`src/rtl/mc_ctrl_pkg.sv`:
```
// Shared encodings for the multi-cycle MIPS control FSM: states, opcodes,
// ALU codes and datapath mux selects.
package mc_ctrl_pkg;

    typedef enum logic [3:0] {
        S_IF      = 4'd0,
        S_ID      = 4'd1,
        S_MEMADR  = 4'd2,
        S_MEMRD   = 4'd3,
        S_MEMWB   = 4'd4,
        S_MEMWR   = 4'd5,
        S_EXE     = 4'd6,
        S_RWB     = 4'd7,
        S_BR      = 4'd8,
        S_JMP     = 4'd9,
        S_ADDI_EX = 4'd10,
        S_ADDI_WB = 4'd11,
        S_HALT    = 4'd12
    } state_t;

    localparam logic [5:0] OP_RTYPE  = 6'b000000;
    localparam logic [5:0] OP_ADDI   = 6'b001000;
    localparam logic [5:0] OP_LW     = 6'b100011;
    localparam logic [5:0] OP_SW     = 6'b101011;
    localparam logic [5:0] OP_BEQ    = 6'b000100;
    localparam logic [5:0] OP_J      = 6'b000010;
    localparam logic [5:0] FUNCT_ADD = 6'b100000;

    localparam logic [2:0] ALU_ADD = 3'b000;
    localparam logic [2:0] ALU_SUB = 3'b001;

    localparam logic [1:0] SRCB_REG     = 2'b00;
    localparam logic [1:0] SRCB_FOUR    = 2'b01;
    localparam logic [1:0] SRCB_IMM     = 2'b10;
    localparam logic [1:0] SRCB_IMM_SH2 = 2'b11;

    localparam logic [1:0] PCSRC_ALU    = 2'b00;
    localparam logic [1:0] PCSRC_ALUOUT = 2'b01;
    localparam logic [1:0] PCSRC_JUMP   = 2'b10;

    // Last state of every legal instruction; these retire it.
    function automatic logic is_terminal(input state_t s);
        return (s == S_MEMWB) || (s == S_MEMWR) || (s == S_RWB) ||
               (s == S_BR) || (s == S_JMP) || (s == S_ADDI_WB);
    endfunction

endpackage

```
`src/rtl/mc_ctrl_decode.sv`:
```
// Combinational state -> control word decode. Everything is held at 0 while
// rst is high so nothing fires before the synchronous reset has taken effect.
module mc_ctrl_decode
    import mc_ctrl_pkg::*;
(
    input  logic       rst,
    input  logic [3:0] state,
    output logic       pc_write,
    output logic       pc_write_cond,
    output logic       i_or_d,
    output logic       mem_read,
    output logic       mem_write,
    output logic       ir_write,
    output logic       mem_to_reg,
    output logic       reg_dst,
    output logic       reg_write,
    output logic       alu_src_a,
    output logic [1:0] alu_src_b,
    output logic [2:0] alu_op,
    output logic [1:0] pc_source,
    output logic       instr_done
);

    always_comb begin
        pc_write      = 1'b0;
        pc_write_cond = 1'b0;
        i_or_d        = 1'b0;
        mem_read      = 1'b0;
        mem_write     = 1'b0;
        ir_write      = 1'b0;
        mem_to_reg    = 1'b0;
        reg_dst       = 1'b0;
        reg_write     = 1'b0;
        alu_src_a     = 1'b0;
        alu_src_b     = SRCB_REG;
        alu_op        = ALU_ADD;
        pc_source     = PCSRC_ALU;
        instr_done    = 1'b0;
        if (!rst) begin
            instr_done = is_terminal(state_t'(state));
            case (state)
                S_IF: begin
                    mem_read  = 1'b1;
                    ir_write  = 1'b1;
                    pc_write  = 1'b1;
                    alu_src_b = SRCB_FOUR;
                    alu_op    = ALU_ADD;
                    pc_source = PCSRC_ALU;
                end
                // Branch target is precomputed here from PC + offset.
                S_ID: begin
                    alu_src_a = 1'b0;
                    alu_src_b = SRCB_IMM_SH2;
                    alu_op    = ALU_ADD;
                end
                S_MEMADR, S_ADDI_EX: begin
                    alu_src_a = 1'b1;
                    alu_src_b = SRCB_IMM;
                    alu_op    = ALU_ADD;
                end
                S_MEMRD: begin
                    mem_read = 1'b1;
                    i_or_d   = 1'b1;
                end
                S_MEMWB: begin
                    reg_write  = 1'b1;
                    mem_to_reg = 1'b1;
                    reg_dst    = 1'b0;
                end
                S_MEMWR: begin
                    mem_write = 1'b1;
                    i_or_d    = 1'b1;
                end
                S_EXE: begin
                    alu_src_a = 1'b1;
                    alu_src_b = SRCB_REG;
                    alu_op    = ALU_ADD;
                end
                S_RWB: begin
                    reg_write = 1'b1;
                    reg_dst   = 1'b1;
                end
                S_BR: begin
                    alu_src_a     = 1'b1;
                    alu_src_b     = SRCB_REG;
                    alu_op        = ALU_SUB;
                    pc_write_cond = 1'b1;
                    pc_source     = PCSRC_ALUOUT;
                end
                S_JMP: begin
                    pc_write  = 1'b1;
                    pc_source = PCSRC_JUMP;
                end
                S_ADDI_WB: begin
                    reg_write  = 1'b1;
                    reg_dst    = 1'b0;
                    mem_to_reg = 1'b0;
                end
                default: ;
            endcase
        end
    end

endmodule

```
`src/rtl/mc_ctrl_fsm.sv`:
```
// Multi-cycle MIPS control FSM: state register, next-state, illegal flag and
// retired counter. Define MC_SINGLE_STEP_EN for the HALT/step debug mode.
module mc_ctrl_fsm
    import mc_ctrl_pkg::*;
#(
    parameter int CNT_W   = 32,
    parameter int STATE_W = 4
) (
    input  logic               clk,
    input  logic               rst,
`ifdef MC_SINGLE_STEP_EN
    input  logic               step,
`endif
    input  logic [5:0]         op,
    input  logic [5:0]         funct,
    output logic               pc_write,
    output logic               pc_write_cond,
    output logic               i_or_d,
    output logic               mem_read,
    output logic               mem_write,
    output logic               ir_write,
    output logic               mem_to_reg,
    output logic               reg_dst,
    output logic               reg_write,
    output logic               alu_src_a,
    output logic [1:0]         alu_src_b,
    output logic [2:0]         alu_op,
    output logic [1:0]         pc_source,
    output logic [STATE_W-1:0] state,
    output logic               instr_done,
    output logic               illegal,
    output logic [CNT_W-1:0]   retired
);

`ifdef MC_SINGLE_STEP_EN
    localparam state_t TERM_NEXT = S_HALT;
`else
    localparam state_t TERM_NEXT = S_IF;
`endif

    state_t state_q;

    assign state = state_q;

    always_ff @(posedge clk) begin
        if (rst) begin
            state_q <= S_IF;
            illegal <= 1'b0;
            retired <= '0;
        end else begin
            if (is_terminal(state_q)) retired <= retired + CNT_W'(1);
            case (state_q)
                S_IF: state_q <= S_ID;
                S_ID: begin
                    if (op == OP_LW || op == OP_SW)                state_q <= S_MEMADR;
                    else if (op == OP_RTYPE && funct == FUNCT_ADD) state_q <= S_EXE;
                    else if (op == OP_ADDI)                        state_q <= S_ADDI_EX;
                    else if (op == OP_BEQ)                         state_q <= S_BR;
                    else if (op == OP_J)                           state_q <= S_JMP;
                    else begin
                        state_q <= S_IF;
                        illegal <= 1'b1;
                    end
                end
                S_MEMADR:  state_q <= (op == OP_LW) ? S_MEMRD : S_MEMWR;
                S_MEMRD:   state_q <= S_MEMWB;
                S_EXE:     state_q <= S_RWB;
                S_ADDI_EX: state_q <= S_ADDI_WB;
                S_MEMWB, S_MEMWR, S_RWB, S_BR, S_JMP, S_ADDI_WB:
                           state_q <= TERM_NEXT;
`ifdef MC_SINGLE_STEP_EN
                S_HALT:    state_q <= step ? S_IF : S_HALT;
`endif
                // Unused encodings recover to fetch and flag the fault.
                default: begin
                    state_q <= S_IF;
                    illegal <= 1'b1;
                end
            endcase
        end
    end

    mc_ctrl_decode u_decode (
        .rst           (rst),
        .state         (state_q),
        .pc_write      (pc_write),
        .pc_write_cond (pc_write_cond),
        .i_or_d        (i_or_d),
        .mem_read      (mem_read),
        .mem_write     (mem_write),
        .ir_write      (ir_write),
        .mem_to_reg    (mem_to_reg),
        .reg_dst       (reg_dst),
        .reg_write     (reg_write),
        .alu_src_a     (alu_src_a),
        .alu_src_b     (alu_src_b),
        .alu_op        (alu_op),
        .pc_source     (pc_source),
        .instr_done    (instr_done)
    );

endmodule

```
`config.mk`:
```
export PLATFORM = ihp-sg13g2
export DESIGN_NAME = mc_ctrl_fsm
export DESIGN_NICKNAME = d
export VERILOG_FILES = /design/src/rtl/mc_ctrl_pkg.sv /design/src/rtl/mc_ctrl_decode.sv /design/src/rtl/mc_ctrl_fsm.sv
export SDC_FILE = /design/constraint.sdc
export NUM_CORES = 1
export LEC_CHECK = 0
export BUFFER_PORTS_ARGS = -buffer_cell sg13g2_buf_4
export CAP_MARGIN = 25
export CORE_MARGIN = 20
export CORE_UTILIZATION = 45
export DETAILED_ROUTE_END_ITERATION = 10
export GPL_ROUTABILITY_DRIVEN = 0
export PLACE_DENSITY = 0.7
export SETUP_SLACK_MARGIN = 0.4
export SLEW_MARGIN = 20
export SYNTH_ARGS = -nofsm -noshare
export SYNTH_HDL_FRONTEND = slang
export SYNTH_HIERARCHICAL = 1
export SYNTH_SLANG_ARGS = --single-unit
export TNS_END_PERCENT = 10
```
`constraint.sdc`:
```
create_clock -name clk -period 1.43 [get_ports clk]
set_input_delay 0.0715 -clock clk [delete_from_list [all_inputs] [get_ports clk]]
set_output_delay 0.0715 -clock clk [all_outputs]
set_load 0.005 [all_outputs]
```
==> results of run 1 <==
sequential cells by signal, indices dropped and copies added, names as in the netlist:
register  cells
retired      32
state         4
illegal       1
synthesized netlist by cell type, types with 3 or more instances:
cell type	instances
sg13g2_o21ai_1	7
sg13g2_or3_1	6
sg13g2_nor4_1	12
sg13g2_nor4_2	4
sg13g2_nor2b_1	7
sg13g2_nand2b_1	3
sg13g2_buf_8	4
sg13g2_nor3_1	10
sg13g2_inv_1	11
sg13g2_buf_1	11
sg13g2_and2_1	4
sg13g2_xnor2_1	17
sg13g2_and3_1	3
sg13g2_xor2_1	13
sg13g2_and4_1	5
sg13g2_nand3_1	14
sg13g2_nand4_1	11
sg13g2_nor2_1	37
sg13g2_dfrbpq_1	37
sg13g2_a21oi_1	13
sg13g2_a22oi_1	3
sg13g2_nand2_1	14
repair_timing:
item,in CTS,in global routing
setup buffers,12,7
gates resized for setup,32,22
cloned,0,0
setup endpoints to repair,50,51
pin swaps,9,17
power breakdown:
part	total [µW]	switching, µW	internal [µW]
registers	1410	3.95	1400
logic	118	60.1	57.9
clock network	530	261	268
total	2060	325	1730
logic make-up after synthesis:
logic type | count (synthesis) | synth area share
AO/OA/AOI/OAI | 26 | 0.0608
XOR/XNOR | 30 | 0.104
buffers and inverters | 30 | 0.0673
flip-flops | 37 | 0.434
multiplexers | 1 | 0.00478
other | 2 | 0.00347
AND/OR/NAND/NOR | 139 | 0.326
per-stage QoR:
step,instances,hold slack (ns)
4_1_cts,401,0.110
6_report,408,0.113
3_3_place_gp,373,0.284
5_1_grt,408,0.109
2_1_floorplan,302,0.168
3_5_place_dp,373,0.291
placed cells by master, fill, tap and decap left out, drive strengths merged, types with 4 or more instances in the layout:
cell type  netlist  layout
buf             17     120
xnor2           17      17
xor2            13      13
nand2           14      14
and2             4       4
nor3            11      11
nand3           14      14
inv             13      16
a21oi           13      13
nand4           11      11
nor4            16      16
nor2            37      37
o21ai            7       7
and4             7       7
dfrbpq          37      37
tiehi            1      37
or3              7       7
nor2b            8       8
worst register-to-register path: cells and delay by family (launching register included):
family / cells / stage delay [ns]
buffers and inverters: 2 / 0.25
DFF: 1 / 0.21
and+or+nand+nor: 4 / 0.54
xor gates and xnor gates: 1 / 0.13
layer usage:
layer / global-route usage / vias to the layer above
Metal5: 0 / -
Metal4: 0 / 2
Metal3: 0.102 / 24
Metal2: 0.178 / 982
Metal1: - / 1188
layout make-up:
class                      instances  area share
tie                               39      0.0474
clock inverter                     3     0.00273
clock buffer                      13      0.0267
inverter                          13      0.0131
sequential                        37       0.307
multi-input combinational        196       0.367
timing repair buffer             107       0.236
path summary, 6_finish.rpt:
kind              startpoint          end  depth (start not counted)
setup / recovery  retired[6]  retired[21]                          7
hold / removal         op[2]     state[2]                          4
setup reg to reg  retired[6]  retired[21]                          7
hold reg to reg      illegal      illegal                          2
==> impl_summary.md, run 1 <==
Status
The flow ran to the end, and the final reports show no timing, DRC or antenna violations.

Timing
At the pin with the least slew margin, the transition time is 0.221 ns. The accumulated negative setup slack is 0 ns. Timing would allow up to 801 MHz. The shortest period the worst path allows is 1.25 ns. Setup repair after global routing could not meet its margin everywhere. The hold violation count in the final report is 0. The max-fanout violation count is 0. The worst path setup slack after routing is 0.181 ns. Clock skew on the completed layout was measured at 0.00452 ns. Setup violations remaining at the end of the flow were counted as 0. The post-route fraction of the period consumed by the critical path is 0.873.

The worst slew margin relative to its limit is 0.912. The final count of pins violating max slew is 0.

Critical path
The endpoint class of the critical path is a register. For this design, the slowest cell found on the critical path is sg13g2_dfrbpq_1. The count of buffer and inverter cells on the critical path is 2. The signal on the critical path passes through buf_8, nand4_1, nor4_2, buf_4, nand4_1, xor2_1, nor2_1. The critical path startpoint category is a register. The kind of critical path is register to register. For the worst setup path, the data required time is 1.54 ns. The stage delay of the slowest cell on the critical path is 0.21 ns. The peak fanout along the critical path is 8. The gate family responsible for the most delay along the worst path is simple AND/OR/NAND/NOR gates. The cell repeated most along the worst path is sg13g2_nand4_1. The arrival time at the worst endpoint is 1.36 ns. The internal reg-to-reg setup slack is 0.18 ns.

Placement
The placed cell area is 0.00542 mm². The detailed placer's ending HPWL is 6.94 mm. The number of buffer cells added on primary ports is 66. OpenSTA, run right after detailed placement, puts the worst setup slack at 0.127 ns.

CTS
In this run, post-CTS hold repair placed 0 buffers. The maximum level of the CTS H-tree is 3. The number of clock sinks is 37. The cell sitting at the root of the clock tree is a sg13g2_buf_4.

The clock latency on the worst-skew pair is 0.24 ns. Counting along the longest clock path gives a buffer depth of 2. TritonCTS built the clock tree.

The number of clock buffers inserted by TritonCTS is 9. The clock transition at the registers of the reported paths is 0.04 ns.

Global routing
The via count of the first global-routing pass is 2206. Global routing finished with a remaining overflow of 0. The initial antenna violation count is 0. The first global-routing pass estimated 13.7 mm of wire. The largest net degree at the start of global routing is 9. Across every metal layer, demand over resource in global routing totals 0.0678.

Logic synthesis
The average cell area after synthesis is 15.8 µm². The count of unique library cells instantiated by Yosys is 37. For this run, the leading register cell type out of synthesis is sg13g2_dfrbpq_1. The share of the synthesized area in the top cell type is 0.434. The share of the yosys chip area belonging to registers is 0.434.

The synthesized cell area is 0.00418 mm². The yosys synthesis warning count is 4. The number of instances in the synthesized netlist is 265. Sorting the synthesized cells by area gives the leading types as sg13g2_dfrbpq_1, sg13g2_nor2_1, sg13g2_xnor2_1, sg13g2_xor2_1, sg13g2_nor4_1. The flop and latch count out of synthesis is 37. The leading area contributor after synthesis is sg13g2_dfrbpq_1.

Cells and area
The final core utilization is 0.686. The multi-input combinational cells in the finished layout cover a total of 0.00219 mm². The finished cells cover 0.00598 mm². The fraction of layout instances using a drive strength above 1 is 0.331. The flip-flop and latch area is 0.00184 mm². The count of nets after finishing is 417. From synthesis to final layout, the design area changed by 43.0%. The number of diodes is 0. Counting the fill cells in the layout gives 452.

Route
The total iterations of the first detailed-routing run is 4. Using the TritonRoute via totals, the vias-per-cell ratio works out to 5.38. The top routing layer in use is Metal5.

The sum of Metal4 wire segment lengths after detailed routing is 121 µm. The routed design uses 3.89 mm of Metal3 wire. The post-detailed-routing wire length is 9.17 mm.

For this run, design rule violations remaining after detail routing come to 0. In this run the remaining antenna-violating nets after routing total 0. Summing over every cut layer, the via total after detailed routing is 2196. The post-route Metal2 wirelength is 5.15 mm. The per-cell routed wire length is 22.5 µm.

The detailed router finished its first iteration with 128 violations.

Floorplan
In this run the horizontal extent of the chip is 136 µm. The die covers 0.0186 mm². In this run the vertical extent of the chip is 136 µm. During I/O placement, the number of pins put on the boundary was 69. The core area is 0.00871 mm². The number of well-tap cells placed is 0. The effective utilization at floorplan is 0.480. The row count is 24.

Min path
The worst hold path belongs to the class input pin to register.

Power and ir drop
VDD sags by at most 3.31 mV. In this run the static leakage power is 0.208 µW. In this run the power density over the cells is 344 mW/mm². The overall power is 2060 µW.

Flow run
The tool flagged a number of max-cap violations equal to 0.
No activity file was read; power rests on OpenSTA's default activity.
==> run 2, diff against run 1 <==
--- a/config.mk
+++ b/config.mk
@@ -9,6 +9,7 @@
 export CAP_MARGIN = 25
 export CORE_MARGIN = 20
 export CORE_UTILIZATION = 45
+export CTS_BUF_LIST = sg13g2_buf_4
 export DETAILED_ROUTE_END_ITERATION = 10
 export GPL_ROUTABILITY_DRIVEN = 0
 export PLACE_DENSITY = 0.7
==> impl_summary.md, run 2 (same netlist as run 1, synthesis figures left out) <==
CTS
Buffers inserted during clock tree synthesis total 9. For the worst-skew pair, the clock arrives at the later sink with an insertion delay of 0.24 ns. The clock passes through at most 2 buffers. The clock root buffer is sg13g2_buf_4.

The clock transition at the registers of the reported paths is 0.04 ns. The maximum level of the CTS H-tree is 3. The clock tree from TritonCTS is done. The clock net in this run drives a total of 37 sinks.

Timing
The post-route fraction of the period consumed by the critical path is 0.864. The shortest period the worst path allows is 1.24 ns. The maximum clock frequency is 809 MHz. The hold violation count in the final report is 0. Setup repair after global routing could not meet its margin everywhere. The max-fanout violation count is 0. For the final database, setup skew stands at 0.00650 ns. The accumulated negative setup slack is 0 ns. The transition time at the pin with the least slew margin is 0.219 ns. Measured against its own limit, the worst slew margin works out to 0.913. The final count of pins violating max slew was 0.

The final count of negative-setup-slack endpoints is 0.

Route
The vias after detailed routing is 2221. For this run, design rule violations remaining after detail routing come to 0. The final antenna-violating net count is 0.

The total iterations of the first detailed-routing run is 4. Dividing the detail-routed wire length by the instance count gives 22.4 µm. The first routing iteration left 117 violations. After detailed routing, the total wire length is 9.38 mm. The via density per instance is 5.31.

Cells and area
The leading cell type in the layout, fill and taps excluded is sg13g2_buf_4. The register with the most flip-flops in the layout has 32 of them. Measured on the finished design, the core utilization comes to 0.697. The fraction of layout instances using a drive strength above 1 is 0.323. Counting flops per register, the top entry is retired.

The number of diodes is 0. The count of nets after finishing is 427. The area of all placed cells without fillers is 0.00607 mm². The relative area change from synthesis to final layout is 45.3%. The top cell types in the final layout, fill and taps aside, are sg13g2_buf_4, sg13g2_nor2_1, sg13g2_tiehi.

Global routing
The leftover overflow at the end of global routing is 0. Entering global routing, the biggest net connects 9 pins. The total global routing track utilization is 0.0679. The wire length of the first global-routing pass is 13.7 mm. The initial antenna violation count came to 0. The via count of the first global-routing pass is 2212.

Critical path
The kind of critical path is register to register. Among the stages of the critical path, the cell type that occurs most often is sg13g2_nand4_1. Walking the worst path, the cells encountered are buf_8, nand4_1, nor4_2, buf_4, nand4_1, xor2_1, nor2_1. STA puts the critical path data required time at 1.54 ns.

The critical path startpoint category is a register. The slowest stage of the critical path belongs to the cell sg13g2_dfrbpq_2. In this design, the stage delay of the slowest critical-path cell is 0.20 ns. For the worst setup path, the data arrival time is 1.35 ns. In this run the worst path has a maximum fanout of 8. STA classifies the critical path endpoint as a register.

Placement
Port buffering added 66 buffers. Detailed placement finished with a half-perimeter wire length of 6.94 mm. The placed cell area is 0.00542 mm².

Floorplan
The die is 136 µm wide. For this floorplan the total number of well-tap instances is 0. The core region is 0.00871 mm². 69 I/O pins were placed. For this configuration, the core starts out at a cell density of 0.480. The floorplan die area is 0.0186 mm².

The floorplan has 24 rows. The vertical die dimension is 136 µm.

Power and ir drop
VDD sags by at most 3.35 mV. Cell internal power was estimated by the tool at 1710 µW. Of the total power, registers draw 0.690. For this design the total switching power over the nets is 333 µW. Of the total power, the clock network draws 0.252.

Of the total power, the share spent switching nets is 0.163. The static leakage is 0.203 µW. The combinational power share is 0.058. For this design the ratio of total power to cell area is 336 mW/mm².

Flow run
The tool flagged a number of max-cap violations equal to 0.

Status
The flow ran to the end, and the final reports show no timing, DRC or antenna violations.

Min path
The worst min-delay path class is input pin to register.
run 2: changes by cell type in the layout (fill, tap and decap cells not counted):
cell | before | now
sg13g2_dfrbpq_1 | 24 | 23
sg13g2_inv_1 | 14 | 18
sg13g2_buf_4 | 82 | 81
sg13g2_buf_16 | 0 | 1
sg13g2_buf_1 | 28 | 35
sg13g2_buf_2 | 4 | 3
sg13g2_dfrbpq_2 | 13 | 14
run 2: layout make-up:
cell class	count	area (µm²)
Multi-Input combinational cell	196	2190
Fill cell	439	2640
Tie cell	39	283
Inverter	13	78.0
Sequential cell	37	1840
Clock inverter	7	38.1
Clock buffer	9	131
Timing Repair Buffer	117	1510
run 2: power by group through the flow:
stage | Combinational [µW] | Clock [µW] | Sequential, µW
6_report | 118 | 515 | 1410
5_1_grt | 132 | 564 | 1410
4_1_cts | 115 | 522 | 1410
3_5_place_dp | 108 | 0 | 1420
3_3_place_gp | 108 | 0 | 1420
2_1_floorplan | 54.9 | 0 | 1420
run 2: final timing paths:
| check | from | to | slack (ns) | cells past startpoint |
|---|---|---|---|---|
| max | retired[6] | retired[21] | 0.19 | 7 |
| min | op[2] | state[2] | 0.11 | 4 |
| max reg2reg | retired[6] | retired[21] | 0.19 | 7 |
| min reg2reg | illegal | illegal | 0.30 | 2 |
run 2: worst max-delay path, delay by kind of cell, from the launching register on:
family | cells | cell delay (ns)
AND/OR/NAND/NOR | 4 | 0.55
XOR/XNOR | 1 | 0.13
buffers and inverters | 2 | 0.23
flip-flops | 1 | 0.20
run 2: metal layers:
layer,vias to the layer above,track usage,routed length [µm]
Metal3,19,0.103,3900
Metal4,0,0,69
Metal2,998,0.178,5410
Metal1,1204,-,-
Metal5,-,0,0
run 2: timing repair:
item	4_1_cts	5_1_grt
resized for setup	32	24
pin swaps	9	18
hold buffers	0	0
setup buffers	12	17
setup endpoints to repair	50	51
run 2: metrics by stage:
stage,power [µW],instances,setup WS [ns],hold slack (ns)
finish,2040,418,0.194,0.114
detailed placement,1530,373,0.127,0.291
global route,2100,418,0.139,0.109
global placement,1530,373,0.178,0.284
CTS,2040,401,0.230,0.110
floorplan,1480,302,0.267,0.168
==> run 3, diff against run 2 <==
--- a/config.mk
+++ b/config.mk
@@ -7,6 +7,7 @@
 export LEC_CHECK = 0
 export BUFFER_PORTS_ARGS = -buffer_cell sg13g2_buf_4
 export CAP_MARGIN = 25
+export CORE_ASPECT_RATIO = 1.25
 export CORE_MARGIN = 20
 export CORE_UTILIZATION = 45
 export CTS_BUF_LIST = sg13g2_buf_4
==> impl_summary.md, run 3 (same netlist as run 1, synthesis figures left out) <==
CTS
The clock root buffer is sg13g2_buf_4. The clock tree from TritonCTS is done. The clock passes through at most 2 buffers. The clock latency on the worst-skew pair is 0.23 ns. The number of clock sinks is 37. The number of clock buffers inserted by TritonCTS is 9. The maximum level of the CTS H-tree is 3.

The clock transition at the registers of the reported paths is 0.04 ns.

Floorplan
The x dimension of the die is 126 µm. Tap insertion was completed with 0 tapcells. The floorplan die area is 0.0186 mm². The effective utilization at floorplan is 0.477. The region available for standard cell placement spans 0.00877 mm². The die is 148 µm tall.

In this run the core area contains 27 standard-cell rows. 69 I/O pins were placed.

Critical path
STA classifies the critical path endpoint as a register. Of all nets on the critical path, the largest fanout is 7. The worst setup path is launched from a register. Data on the critical path arrives at its endpoint at 1.29 ns. In this run the register-to-register setup slack is 0.25 ns. The critical path data required time is 1.54 ns. The kind of critical path is register to register.

Cells and area
The finished layout holds 414 standard cells, fillers aside. The most flop-heavy register is retired. The library cells used most frequently in the layout, excluding fill and tap cells, are sg13g2_buf_4, sg13g2_tiehi, sg13g2_nor2_1. The final core utilization is 0.675.

Compared with the post-synthesis result, the final layout area differs by 41.6%. The layout has 454 filler cells. The number of diodes is 0.

In the final design database the tool counted 423 nets. The area of all placed cells without fillers is 0.00592 mm². The leading cell type in the layout, fill and taps excluded is sg13g2_buf_4. The fraction of layout instances using a drive strength above 1 is 0.314. Registers take 0.00183 mm². The register with the most flip-flops in the layout has 32 of them. The multi-input combinational cells in the finished layout cover a total of 0.00218 mm².

Timing
Setup violations remaining at the end of the flow were counted as 0. The worst path setup slack after routing is 0.250 ns. The final count of pins violating max slew was 0. The post-route clock skew is 0.00625 ns. Setup repair after global routing could not meet its margin everywhere. The worst slew margin relative to its limit is 0.930.

The shortest period the worst path allows is 1.18 ns. The post-route fraction of the period consumed by the critical path is 0.825. For the pin with the worst max-slew slack, the measured transition is 0.175 ns. The hold violation count in the final report is 0. Derived from the worst setup path, the maximum achievable clock frequency is 848 MHz.

The max-fanout violation count came to 0. The accumulated negative setup slack is 0 ns.

Global routing
The most crowded layer after global routing is Metal2. Across every metal layer, demand over resource in global routing totals 0.0656. The initial antenna violation count is 0. The largest net degree at the start of global routing is 9. The via count of the first global-routing pass was 2169.

The first global-routing pass estimated 13.8 mm of wire. The Metal3 track utilization from global routing is 0.0910. Summed over all layers, the global routing overflow is 0.

In the global route stage, Metal2 resource usage came out at 0.183. The Metal4 track demand over resource is 0.

Route
For this block, the routed nets add up to 8.85 mm of wire. After detailed routing, the number of remaining DRC violations is 0. Once detail routing completed, the nets flagged for antenna violations numbered 0. For this block, the initial DRC count from the detailed router was 183. The first TritonRoute pass finished after 4 iterations.

In the routed layout, each cell is associated on average with a via count of 5.30. The vias after detailed routing is 2195. The per-cell routed wire length is 21.4 µm.

Status
The flow ran to the end, and the final reports show no timing, DRC or antenna violations.

Min path
The path class of the tightest hold or removal check is input pin to register.

Power and ir drop
The peak ir drop on the vdd network is 6.32 mV. The static leakage is 0.212 µW. In this run the power density over the cells is 343 mW/mm².

Placement
After detailed placement, the design holds a cell count of 374. The placed cell area is 0.00543 mm². The detailed placer's ending HPWL is 6.67 mm. In this run the tool buffered the top-level ports with 66 buffer cells. Prior to clock tree synthesis, the placed netlist has a worst setup slack of 0.131 ns.

Flow run
Max-cap violations in this run came to 0.
[run 3: cell types whose count changed in the layout (fill, tap and decap cells not counted), sizes merged]
cell,previous run,this run
buf,126,122
[run 3: power breakdown]
group          switching [µW]  internal [µW]
Sequential               2.54           1400
Combinational            61.1           57.0
Clock                     259            246
Total                     322           1710
[run 3: cell type report]
class	instances	share of cell area
flip-flops and latches	37	0.309
clock inverters	7	0.00644
multi-input cells	196	0.368
tie cells	39	0.0478
inverters	13	0.0132
clock buffers	9	0.0221
repair buffers	113	0.233
[run 3: final timing paths]
kind               startpoint           to  cells after the start
setup reg to reg  retired[18]  retired[29]                      5
hold reg to reg       illegal      illegal                      2
setup / recovery  retired[18]  retired[29]                      5
hold / removal          op[2]     state[0]                      4
[run 3: worst max-delay path, stage by stage (launching register included)]
cell             delay [ns]
sg13g2_dfrbpq_1        0.23
sg13g2_and4_2          0.26
sg13g2_and3_2          0.18
sg13g2_nand4_1         0.15
sg13g2_or3_1           0.18
sg13g2_a21oi_1         0.07
[run 3: metrics by stage]
stage / total power, µW / hold WS (ns)
after floorplan: 1480 / 0.168
after global placement: 1530 / 0.282
after detailed placement: 1530 / 0.289
after CTS: 2040 / 0.104
after global routing: 2090 / 0.117
final: 2030 / 0.111
[run 3: metal layers]
layer   wire length [µm]  share of wire
Metal3              3600           0.41
Metal4                95          0.011
Metal5                 0              0
Metal2              5160           0.58
[run 3: repair_timing]
item                                   4_1_cts  5_1_grt
endpoints found under the hold margin        0        0
setup buffers                               18        6
pin swaps                                   12       12
gates resized for setup                     24       11
hold buffers                                 0        0
setup endpoints to repair                   49       51
